[src/rtl/alu_rr_scheduler.sv]
// Round-robin share of one 8-bit ALU between two valid/ready requesters, with a registered tagged response.
// Define ALU_SCHED_STATS_EN to add the per-requester saturating acceptance counters ops0_cnt/ops1_cnt.
module alu_rr_scheduler #(
  parameter int N = 8
) (
  input  logic         clk,
  input  logic         rst_n,
  input  logic         req0_valid,
  output logic         req0_ready,
  input  logic [N-1:0] req0_a,
  input  logic [N-1:0] req0_b,
  input  logic [2:0]   req0_op,
  input  logic         req0_cin,
  input  logic         req1_valid,
  output logic         req1_ready,
  input  logic [N-1:0] req1_a,
  input  logic [N-1:0] req1_b,
  input  logic [2:0]   req1_op,
  input  logic         req1_cin,
  output logic         rsp_valid,
  input  logic         rsp_ready,
  output logic         rsp_id,
  output logic [N-1:0] rsp_result,
  output logic         rsp_cout,
  output logic         rsp_gt
`ifdef ALU_SCHED_STATS_EN
  ,
  output logic [15:0]  ops0_cnt,
  output logic [15:0]  ops1_cnt
`endif
);

  typedef enum logic [1:0] {IDLE, EXEC, RESP} state_t;

  state_t       state;
  logic         last_grant;
  logic [N-1:0] a_q, b_q;
  logic [2:0]   op_q;
  logic         cin_q, id_q;

  logic         grant_any, grant_id, in_idle;
  logic         sub_sel;
  logic [N-1:0] b_eff;
  logic [N:0]   sum;
  logic [N-1:0] alu_result;
  logic         alu_cout, alu_gt;

  assign in_idle   = (state == IDLE);
  assign grant_any = req0_valid | req1_valid;
  // On a tie the requester that was not granted last wins; otherwise the lone valid one.
  assign grant_id  = (req0_valid && req1_valid) ? ~last_grant : req1_valid;

  assign req0_ready = rst_n && in_idle && req0_valid && !grant_id;
  assign req1_ready = rst_n && in_idle && req1_valid &&  grant_id;

  // ALU: subtract is A + ~B + cin, so cin=1 means "no borrow in" and cout=1 means "no borrow out".
  always_comb begin
    sub_sel    = (op_q == 3'b001);
    b_eff      = sub_sel ? ~b_q : b_q;
    sum        = {1'b0, a_q} + {1'b0, b_eff} + {{N{1'b0}}, cin_q};
    alu_result = '0;
    alu_cout   = 1'b0;
    alu_gt     = 1'b0;
    case (op_q)
      3'b000, 3'b001: begin
        alu_result = sum[N-1:0];
        alu_cout   = sum[N];
      end
      3'b010: alu_result = a_q & b_q;
      3'b011: alu_result = a_q | b_q;
      3'b100: alu_result = a_q ^ b_q;
      3'b101: alu_gt     = (a_q > b_q);
      3'b110: alu_result = {a_q[N-2:0], 1'b0};
      3'b111: alu_result = {b_q[N-2:0], 1'b0};
    endcase
  end

  always_ff @(posedge clk or negedge rst_n) begin
    if (!rst_n) begin
      state      <= IDLE;
      rsp_valid  <= 1'b0;
      rsp_id     <= 1'b0;
      rsp_result <= '0;
      rsp_cout   <= 1'b0;
      rsp_gt     <= 1'b0;
      a_q        <= '0;
      b_q        <= '0;
      op_q       <= '0;
      cin_q      <= 1'b0;
      id_q       <= 1'b0;
      last_grant <= 1'b1;
    end else begin
      case (state)
        IDLE: if (grant_any) begin
          a_q        <= grant_id ? req1_a   : req0_a;
          b_q        <= grant_id ? req1_b   : req0_b;
          op_q       <= grant_id ? req1_op  : req0_op;
          cin_q      <= grant_id ? req1_cin : req0_cin;
          id_q       <= grant_id;
          last_grant <= grant_id;
          state      <= EXEC;
        end
        EXEC: begin
          rsp_result <= alu_result;
          rsp_cout   <= alu_cout;
          rsp_gt     <= alu_gt;
          rsp_id     <= id_q;
          rsp_valid  <= 1'b1;
          state      <= RESP;
        end
        RESP: if (rsp_ready) begin
          rsp_valid <= 1'b0;
          state     <= IDLE;
        end
        default: state <= IDLE;
      endcase
    end
  end

`ifdef ALU_SCHED_STATS_EN
  always_ff @(posedge clk or negedge rst_n) begin
    if (!rst_n) begin
      ops0_cnt <= '0;
      ops1_cnt <= '0;
    end else if (in_idle && grant_any) begin
      if (!grant_id && ops0_cnt != 16'hFFFF) ops0_cnt <= ops0_cnt + 16'd1;
      if ( grant_id && ops1_cnt != 16'hFFFF) ops1_cnt <= ops1_cnt + 16'd1;
    end
  end
`endif

endmodule

[config.mk]
export PLATFORM = asap7
export DESIGN_NAME = alu_rr_scheduler
export DESIGN_NICKNAME = d
export VERILOG_FILES = /design/src/rtl/alu_rr_scheduler.sv
export SDC_FILE = /design/constraint.sdc
export NUM_CORES = 1
export LEC_CHECK = 0
export ABC_CLOCK_PERIOD_IN_PS = 850
export BUFFER_PORTS_ARGS = -buffer_cell BUFx4_ASAP7_75t_R
export CORE_MARGIN = 0.75
export CORE_UTILIZATION = 40
export CORNER = TC
export CTS_CLUSTER_SIZE = 40
export DETAILED_ROUTE_END_ITERATION = 12
export PLACE_DENSITY = 0.7
export SETUP_SLACK_MARGIN = 15.0
export SYNTH_ARGS = -nofsm -noshare
export SYNTH_HDL_FRONTEND = slang
export SYNTH_SLANG_ARGS = --single-unit
[constraint.sdc]
# times in ps, capacitances in fF
create_clock -name clk -period 850 [get_ports clk]
set_clock_uncertainty 10 [all_clocks]
set_input_delay 42.5 -clock clk [delete_from_list [all_inputs] [get_ports clk]]
set_output_delay 42.5 -clock clk [all_outputs]
set_load 0.5 [all_outputs]
==> out/metrics.cfg, run 1 <==
[power_and_ir_drop]
power_mw = 0.523
power.density_nw_per_um2 = 9850
vdd_drop_max_v = 0.00315
power_leakage_nw = 37.4

[sta]
rsz0062_at_grt = no
setup_ws_ps = 307
hold_viol_final = 6
slew-limit-headroom_pct = 40.0
period_minus_slack_ps = 543
fin_setup_tns_ps = 0
setup_viol = 0
fmax_ghz = 1.84
drv_slew = 0
hold_slack_ps = -5.91
period_share_pct = 63.9
tightest_slew_ps = 192

[detailed_routing]
first_pass_iters = 4
wl_m3_um = 390
viasPerCell = 6.66
drt_iter0_markers = 125
dr_total_vias = 3299
routedWlPerCell_um = 1.75
wl_m4_um = 80
finalWirelength_um = 867
wirelength_m2_um = 378
drcViolationCount = 0
ant_nets = 0

[floorplanning]
core_um2 = 108
initial_core_util_pct = 41.3
dieHeight_um = 12.1
top_level_ports = 59
die_w_um = 12.1
die-area_um2 = 145
std_cell_rows = 38

[placement]
placed_cell_area_um2 = 52.2
dpl_worst_slack_ps = 311
io_buffer_count = 58
globalplace.congestion = 0.601
hpwlAfterDp_um = 685
placedCellCount = 485

[cts]
h-tree-depth = 2
path_clk_slew_ps = 37
hold_buffers = 1
numCtsBuffers = 5
cts_tree = built
clkSinkCount = 36
cts-root-buf = BUFx2
cts_setup_buffers = 0
cts_resized = 0
clock_path_buffers = 2
clock_latency_ps = 55

[synthesis]
synth.distinct_cells = 41
yosysMostFrequentCell = INVx1
synth_common_cells = 40 x INVx1, 36 x DFFASRHQNx1, 33 x AND2x2, 26 x OA21x2, 24 x OR3x1
ys_seq_elements = 36
syn-mean-instance-area_um2 = 0.132
syn-cell-area_um2 = 44.6
synth_top_cell_by_area = DFFASRHQNx1
syn-instance-count = 339
ys_warn_count = 1
ys_seq_area_share_pct = 30.6
yosysTopAreaCellShare_pct = 30.6
async_flop_share_pct = 100
ys.flop_type = DFFASRHQNx1
synth_area_leaders = DFFASRHQNx1 31%, XNOR2x2 7.2%, AND2x2 6.5%

[final_layout]
seq_area_um2 = 13.6
drive_gt1_share_pct = 47.5
multi_input_comb_area_um2 = 27.0
fin_cells = 495
fillCellCount = 578
design_area_um2 = 53.0
num_antenna_cells = 0
fin_util_pct = 49.1
areaGrowthSynthToFinish_pct = 18.9
fin_nets = 465

[worst_hold_path]
min_path_type = in -> async

[setup_path]
endpoint_kind = register
r2r_start = op_q[0]
path_class = reg -> reg
crit_fanout = 20
rr_endpoint = rsp_cout
r2r_slack_ps = 307
start_kind = register
arrival_ps = 569
cp.required_ps = 876
reg2reg_depth = 11

[global_routing]
overflow = 0
grt_max_degree = 39
grt_pass1_vias = 3069
grt_pass1_wl_mm = 1.44
grtUsageTotal_pct = 7.35

[run]
maxCapViolations = 0

[run_status]
status = finished with violations
violations = hold timing

[critical path: stages, from the launching register on]
cell         delay, ps
DFFASRHQNx1        144
INVx3               42
NAND2x2             59
XNOR2x2             49
FAx1                31
INVx1               28
FAx1                27
INVx1               19
OA222x2             36
OA21x2              28
OA222x2             32
OAI22x1             15
[worst max path at each step]
stage	depth (start not counted)	from	slack [ps]	endpoint
after detailed placement	11	op_q[0]	311	rsp_cout
after global placement	11	op_q[0]	319	rsp_cout
final	11	op_q[0]	307	rsp_cout
after global routing	11	op_q[0]	287	rsp_cout
after floorplan	12	op_q[2]	414	rsp_cout
after CTS	11	op_q[0]	308	rsp_cout
[final cells by class]
type | count | share of cell area, %
repair buffers | 60 | 11.4
flip-flops and latches | 36 | 25.7
tie cells | 36 | 2.97
clock buffers | 6 | 1.07
clock inverters | 2 | 0.302
well taps | 76 | 4.18
inverters | 41 | 3.44
multi-input cells | 238 | 50.9
[placed cells by master, fill, tap and decap left out, drive strengths merged, types with 2 or more instances in the layout]
master      n
MAJ        14
AO21       13
AND4        4
BUF        66
OA222       7
AND2       34
OA22        6
OR5         2
NAND2      18
XOR2        4
TIEHI      36
OA21       26
OAI22       5
DFFASRHQN  36
AOI21       9
AO32        3
OAI21       7
OA211      10
OR3        24
OR2         5
NOR2        6
XNOR2      23
FA          2
AO221       3
AND3        7
INV        43
[flip-flops by register name (all words and copies together) (netlist names)]
signal and cells:
cin_q 1, a_q 8, op_q 3, rsp_valid 1, rsp_result 8, b_q 8
last_grant 1, rsp_id 1, rsp_cout 1, id_q 1, state 2, rsp_gt 1
[power by group]
part	internal (mW)	total, mW	switching (mW)
Combinational	0.202	0.352	0.150
Clock	0.0120	0.0304	0.0184
Sequential	0.0889	0.140	0.0509
[metal layers]
metal	up-vias	share of wire, %	GRT usage [%]
M4	26	9.2	2.42
M2	1807	44	18.7
M1	1282	-	-
M5	2	2.0	1.44
M7	-	0	0
M3	182	45	13.5
M6	0	0	0
[cells by family (layout without fill, tap and decap cells)]
group | count (synthesis) | count (layout) | share of synthesized area, %
AND/OR/NAND/NOR | 102 | 102 | 20.9
AO/OA/AOI/OAI | 93 | 93 | 24.8
buffers and inverters | 64 | 109 | 8.85
flip-flops | 36 | 36 | 30.6
XOR/XNOR | 27 | 27 | 9.80
adder cells (fa/ha/maj) | 16 | 16 | 5.03
other | 1 | 36 | 0.0980
(Power assumes the default switching activity.)
==> run 2, diff against run 1 <==
--- a/config.mk
+++ b/config.mk
@@ -5,14 +5,14 @@
 export SDC_FILE = /design/constraint.sdc
 export NUM_CORES = 1
 export LEC_CHECK = 0
-export ABC_CLOCK_PERIOD_IN_PS = 850
+export ABC_CLOCK_PERIOD_IN_PS = 470
 export BUFFER_PORTS_ARGS = -buffer_cell BUFx4_ASAP7_75t_R
 export CORE_MARGIN = 0.75
 export CORE_UTILIZATION = 40
 export CORNER = TC
 export CTS_CLUSTER_SIZE = 40
 export DETAILED_ROUTE_END_ITERATION = 12
-export PLACE_DENSITY = 0.7
+export PLACE_DENSITY = 0.72
 export SETUP_SLACK_MARGIN = 15.0
 export SYNTH_ARGS = -nofsm -noshare
 export SYNTH_HDL_FRONTEND = slang
==> constraint.sdc (replaced) <==
# times in ps, capacitances in fF
create_clock -name clk -period 470 [get_ports clk]
set_clock_uncertainty 10 [all_clocks]
set_input_delay 23.5 -clock clk [delete_from_list [all_inputs] [get_ports clk]]
set_output_delay 23.5 -clock clk [all_outputs]
set_load 0.5 [all_outputs]
==> run 2 against run 1 <==
- the flow now finishes without violations
- maximum frequency grew 35%
- power grew 82%
- utilization grew 1.1 points
- global-route usage grew 0.075 points
- critical path type unchanged
==> out/metrics.cfg, run 2 (synthesized netlist as in run 1, its figures left out) <==
[setup_path]
crit_fanout = 8
crit_slowest_cell = DFFASRHQNx1
path_class = reg -> reg
startpoint = op_q[1]
arrival_ps = 429
r2r_start = op_q[1]
crit_chain = AND2x4 > NAND2x2 > XNOR2x2 > FAx1 > INVx1 > FAx1 > INVx1 > OA222x2 > OA21x2 > OA222x2 > OAI22x1
cp.required_ps = 496
critical_path.max_stage_delay_ps = 71
endpoint_kind = register
start_kind = register

[cts]
clock_latency_ps = 55
cts_tree = built
cts-root-buf = BUFx2
numCtsBuffers = 5
cts_resized = 0
clock_path_buffers = 2
h-tree-depth = 2
path_clk_slew_ps = 39
clkSinkCount = 36

[final_layout]
layout_common_cells = 58 x BUFx4, 40 x INVx1, 36 x DFFASRHQNx1, 36 x TIEHIx1, 33 x AND2x2
num_antenna_cells = 0
drive_gt1_share_pct = 49.5
fin_nets = 482
areaGrowthSynthToFinish_pct = 21.6
fillCellCount = 593
reg.largest.list = a_q: 8 flops, b_q: 8 flops, rsp_result: 8 flops
layout_commonest_cell = BUFx4

[floorplanning]
core_um2 = 108
std_cell_rows = 38
dieHeight_um = 12.1
die_w_um = 12.1
die-area_um2 = 145
initial_core_util_pct = 41.3
top_level_ports = 59

[global_routing]
grtUsageTotal_pct = 7.42
overflow = 0
grt_max_degree = 37
grt_pass1_vias = 3079
grt_pass1_wl_mm = 1.44

[sta]
drv_slew = 0
setup_viol = 0
hold_slack_ps = 0.412
slew-limit-headroom_pct = 42.6
tightest_slew_ps = 184
fin_setup_tns_ps = 0
fmax_ghz = 2.48
period_share_pct = 85.7
rsz0062_at_grt = no
hold_viol_final = 0
period_minus_slack_ps = 403

[placement]
hpwlAfterDp_um = 685
io_buffer_count = 58
globalplace.congestion = 0.566

[detailed_routing]
finalWirelength_um = 877
drt_iter0_markers = 62
routedWlPerCell_um = 1.71
viasPerCell = 6.59
wl_m3_um = 397
first_pass_iters = 4
dr_total_vias = 3372
ant_nets = 0
drcViolationCount = 0
wirelength_m2_um = 385
wl_m4_um = 82

[worst_hold_path]
hold_start = req0_b[1]
min_path_type = in -> reg

[run_status]
status = finished clean

[run]
maxCapViolations = 0

[power_and_ir_drop]
vdd_drop_max_v = 0.00586
power.density_nw_per_um2 = 17500
power_leakage_nw = 38.6

==> run 2: path summary, 6_finish.rpt <==
check | to | slack, ps | cells after the start
worst max-delay path | rsp_cout | 67 | 11
worst min-delay path | b_q[1] | 0.4 | 4
worst max register to register | rsp_cout | 67 | 11
worst min register to register | rsp_cout | 45 | 1
max in group asynchronous | last_grant | 352 | 3
min in group asynchronous | rsp_result[6] | 22 | 3
==> run 2: critical path: cells and delay by family (launching register included) <==
family / cells / cell delay [ps]
adder cells (fa/ha/maj): 2 / 59
flip-flops: 1 / 71
buffers and inverters: 2 / 47
AO/OA/AOI/OAI: 4 / 110
AND/OR/NAND/NOR: 2 / 47
XOR/XNOR: 1 / 38
==> run 2: power by group <==
part,leakage (nW),internal (mW),switching (mW)
combinational,31.4,0.373,0.290
clock,0.639,0.0153,0.0345
sequential,6.52,0.161,0.0751
total,38.6,0.549,0.400
==> run 2: through the flow <==
step	setup slack, ps	utilization [%]	power [mW]	cells	area, um^2
after floorplan	34.2	-	0.831	374	46.2
after global placement	77.1	48.7	0.894	490	52.6
after detailed placement	72.1	48.7	0.901	490	52.6
after CTS	67.6	49.9	0.949	508	54.0
after global routing	53.7	50.2	0.986	512	54.3
final	67.1	50.2	0.949	512	54.3
==> run 2: layout make-up <==
type | instances | area [um^2] | area share [%]
Sequential cell | 36 | 13.6 | 25.2
Clock inverter | 2 | 0.190 | 0.349
Multi-Input combinational cell | 238 | 27.0 | 49.7
Tie cell | 36 | 1.57 | 2.90
Tap cell | 76 | 2.22 | 4.08
Timing Repair Buffer | 77 | 7.38 | 13.6
Inverter | 41 | 1.82 | 3.36
Clock buffer | 6 | 0.437 | 0.806
==> run 2: routing by layer <==
layer	share of wire, %	global-route usage (%)	vias up
M7	0	0	-
M6	0	0	0
M5	1.1	1.18	0
M4	9.4	2.61	13
M3	45	13.6	185
M2	44	19.0	1858
M1	-	-	1316
==> run 2: repair_timing <==
action	4_1_cts	5_1_grt
setup buffers	0	0
hold buffers	10	4
hold endpoints to repair	44	4
endpoints found under the setup margin	0	0
==> run 3, diff against run 2 <==
--- a/config.mk
+++ b/config.mk
@@ -10,6 +10,7 @@
 export CORE_MARGIN = 0.75
 export CORE_UTILIZATION = 40
 export CORNER = TC
+export CTS_BUF_LIST = BUFx8_ASAP7_75t_R BUFx16f_ASAP7_75t_R
 export CTS_CLUSTER_SIZE = 40
 export DETAILED_ROUTE_END_ITERATION = 12
 export PLACE_DENSITY = 0.72
==> run 3 against run 2 <==
- worst hold slack better by 0.28 ps
- utilization down 0.23 points
- combinational power about the same
- via count down 2.7%
- non-clock buffer count down 10
- global-route usage down 0.057 points
- power up 2.6%
- clock power up 50%
- sequential share of layout area up 0.12 points
- maximum frequency up 1.8%
- cell count down 2.0%
- register-to-register slack better by 7 ps
- critical endpoint unchanged
- largest cell class unchanged
==> out/metrics.cfg, run 3 (synthesized netlist as in run 1, its figures left out) <==
[run_status]
status = finished clean

[cts]
numCtsBuffers = 5
hold_buffers = 4
cts-root-buf = BUFx8
clock_latency_ps = 49
path_clk_slew_ps = 17
cts_resized = 0
cts_tree = built
h-tree-depth = 2
clock_path_buffers = 2
cts_setup_buffers = 0
clkSinkCount = 36

[setup_path]
crit_fanout = 8
crit_chain = AND2x4 > NAND2x2 > XNOR2x2 > FAx1 > INVx1 > FAx1 > INVx1 > OA222x2 > OA21x2 > OA222x2 > OAI22x1
start_kind = register
reg2reg_depth = 11
path_class = reg -> reg
r2r_slack_ps = 74
cp.buffers_inverters = 2
endpoint_kind = register
arrival_ps = 415
crit_slowest_cell = DFFASRHQNx1
critical_path.max_stage_delay_ps = 64
cp.depth = 11
startpoint = op_q[1]
cp_top_family = compound AO/OA/AOI/OAI gates
r2r_start = op_q[1]
cp.required_ps = 490
rr_endpoint = rsp_cout
crit_end = rsp_cout

[final_layout]
layout_common_cells = 58 x BUFx4, 41 x INVx1, 36 x DFFASRHQNx1, 36 x TIEHIx1, 33 x AND2x2
areaGrowthSynthToFinish_pct = 21.0
num_antenna_cells = 0
reg.largest.list = a_q: 8 flops, b_q: 8 flops, rsp_result: 8 flops
drive_gt1_share_pct = 48.1
layout_commonest_cell = BUFx4
fin_nets = 472

[sta]
slew-limit-headroom_pct = 42.7
drv_slew = 0
rsz0062_at_grt = no
tightest_slew_ps = 183
fmax_ghz = 2.53
hold_viol_final = 0
setup_viol = 0
period_share_pct = 84.2
fin_setup_tns_ps = 0
period_minus_slack_ps = 396

[detailed_routing]
finalWirelength_um = 865
ant_nets = 0
dr_total_vias = 3280
drcViolationCount = 0
routedWlPerCell_um = 1.72
first_pass_iters = 3
viasPerCell = 6.53
drt_iter0_markers = 48

[power_and_ir_drop]
power_mw = 0.974
power.density_nw_per_um2 = 18000
vdd_drop_max_v = 0.00578
power_leakage_nw = 38.7

[global_routing]
grt_max_degree = 28
grt_pass1_wl_mm = 1.43
grt_pass1_vias = 3050
grtUsageTotal_pct = 7.36
overflow = 0

[floorplanning]
die-area_um2 = 145
core_um2 = 108
top_level_ports = 59
die_w_um = 12.1
dieHeight_um = 12.1
std_cell_rows = 38
initial_core_util_pct = 41.3

[placement]
hpwlAfterDp_um = 685
globalplace.congestion = 0.566
io_buffer_count = 58

[worst_hold_path]
min_path_type = in -> async

[run]
maxCapViolations = 0

-- run 3: through the flow --
| stage | instances | utilization (%) | cell area [um^2] | hold WS [ps] | worst slack [ps] |
|---|---|---|---|---|---|
| final | 502 | 50.0 | 54.0 | 0.694 | 74.3 |
| after global routing | 502 | 50.0 | 54.0 | 2.25 | 60.3 |
| after CTS | 502 | 50.0 | 54.0 | 2.19 | 73.5 |
| after detailed placement | 490 | 48.7 | 52.6 | 34.7 | 72.1 |
| after global placement | 490 | 48.7 | 52.6 | 34.4 | 77.1 |
| after floorplan | 374 | - | 46.2 | -13.2 | 34.2 |
-- run 3: worst register-to-register path, stage delays in order (launching register included) --
cell and delay (ps):
DFFASRHQNx1 64, AND2x4 33, NAND2x2 15, XNOR2x2 38, FAx1 30, INVx1 27, FAx1 29, INVx1 20
OA222x2 36, OA21x2 28, OA222x2 32, OAI22x1 15
-- run 3: layout make-up --
| cell class | instances | area (um^2) |
|---|---|---|
| fillers | 603 | 54.0 |
| multi-input cells | 238 | 27.0 |
| flip-flops and latches | 36 | 13.6 |
| repair buffers | 67 | 6.65 |
| well taps | 76 | 2.22 |
| inverters | 41 | 1.82 |
| tie cells | 36 | 1.57 |
| clock buffers | 5 | 0.875 |
| clock inverters | 3 | 0.233 |
-- run 3: worst min path at each step --
stage                     start          to  slack, ps  depth (start not counted)
after CTS                 rst_n        id_q          2                          3
after floorplan           rst_n  last_grant        -13                          0
after global routing      rst_n        id_q          2                          3
after global placement    rst_n    rsp_cout         34                          1
after detailed placement  rst_n    rsp_cout         35                          1
final                     rst_n        id_q        0.7                          3
-- run 3: where the power goes --
part | total (mW) | leakage [nW] | switching (mW) | internal (mW)
Sequential | 0.237 | 6.52 | 0.0749 | 0.162
Clock | 0.0746 | 1.45 | 0.0356 | 0.0390
Combinational | 0.662 | 30.8 | 0.291 | 0.372
-- run 3: metal layers --
metal / vias up / routed length [um] / track usage, %
M3: 178 / 395 / 13.6
M4: 13 / 77 / 2.36
M2: 1793 / 381 / 18.8
M1: 1296 / - / -
M6: 0 / 0 / 0
M7: - / 0 / 0
M5: 0 / 11 / 1.35
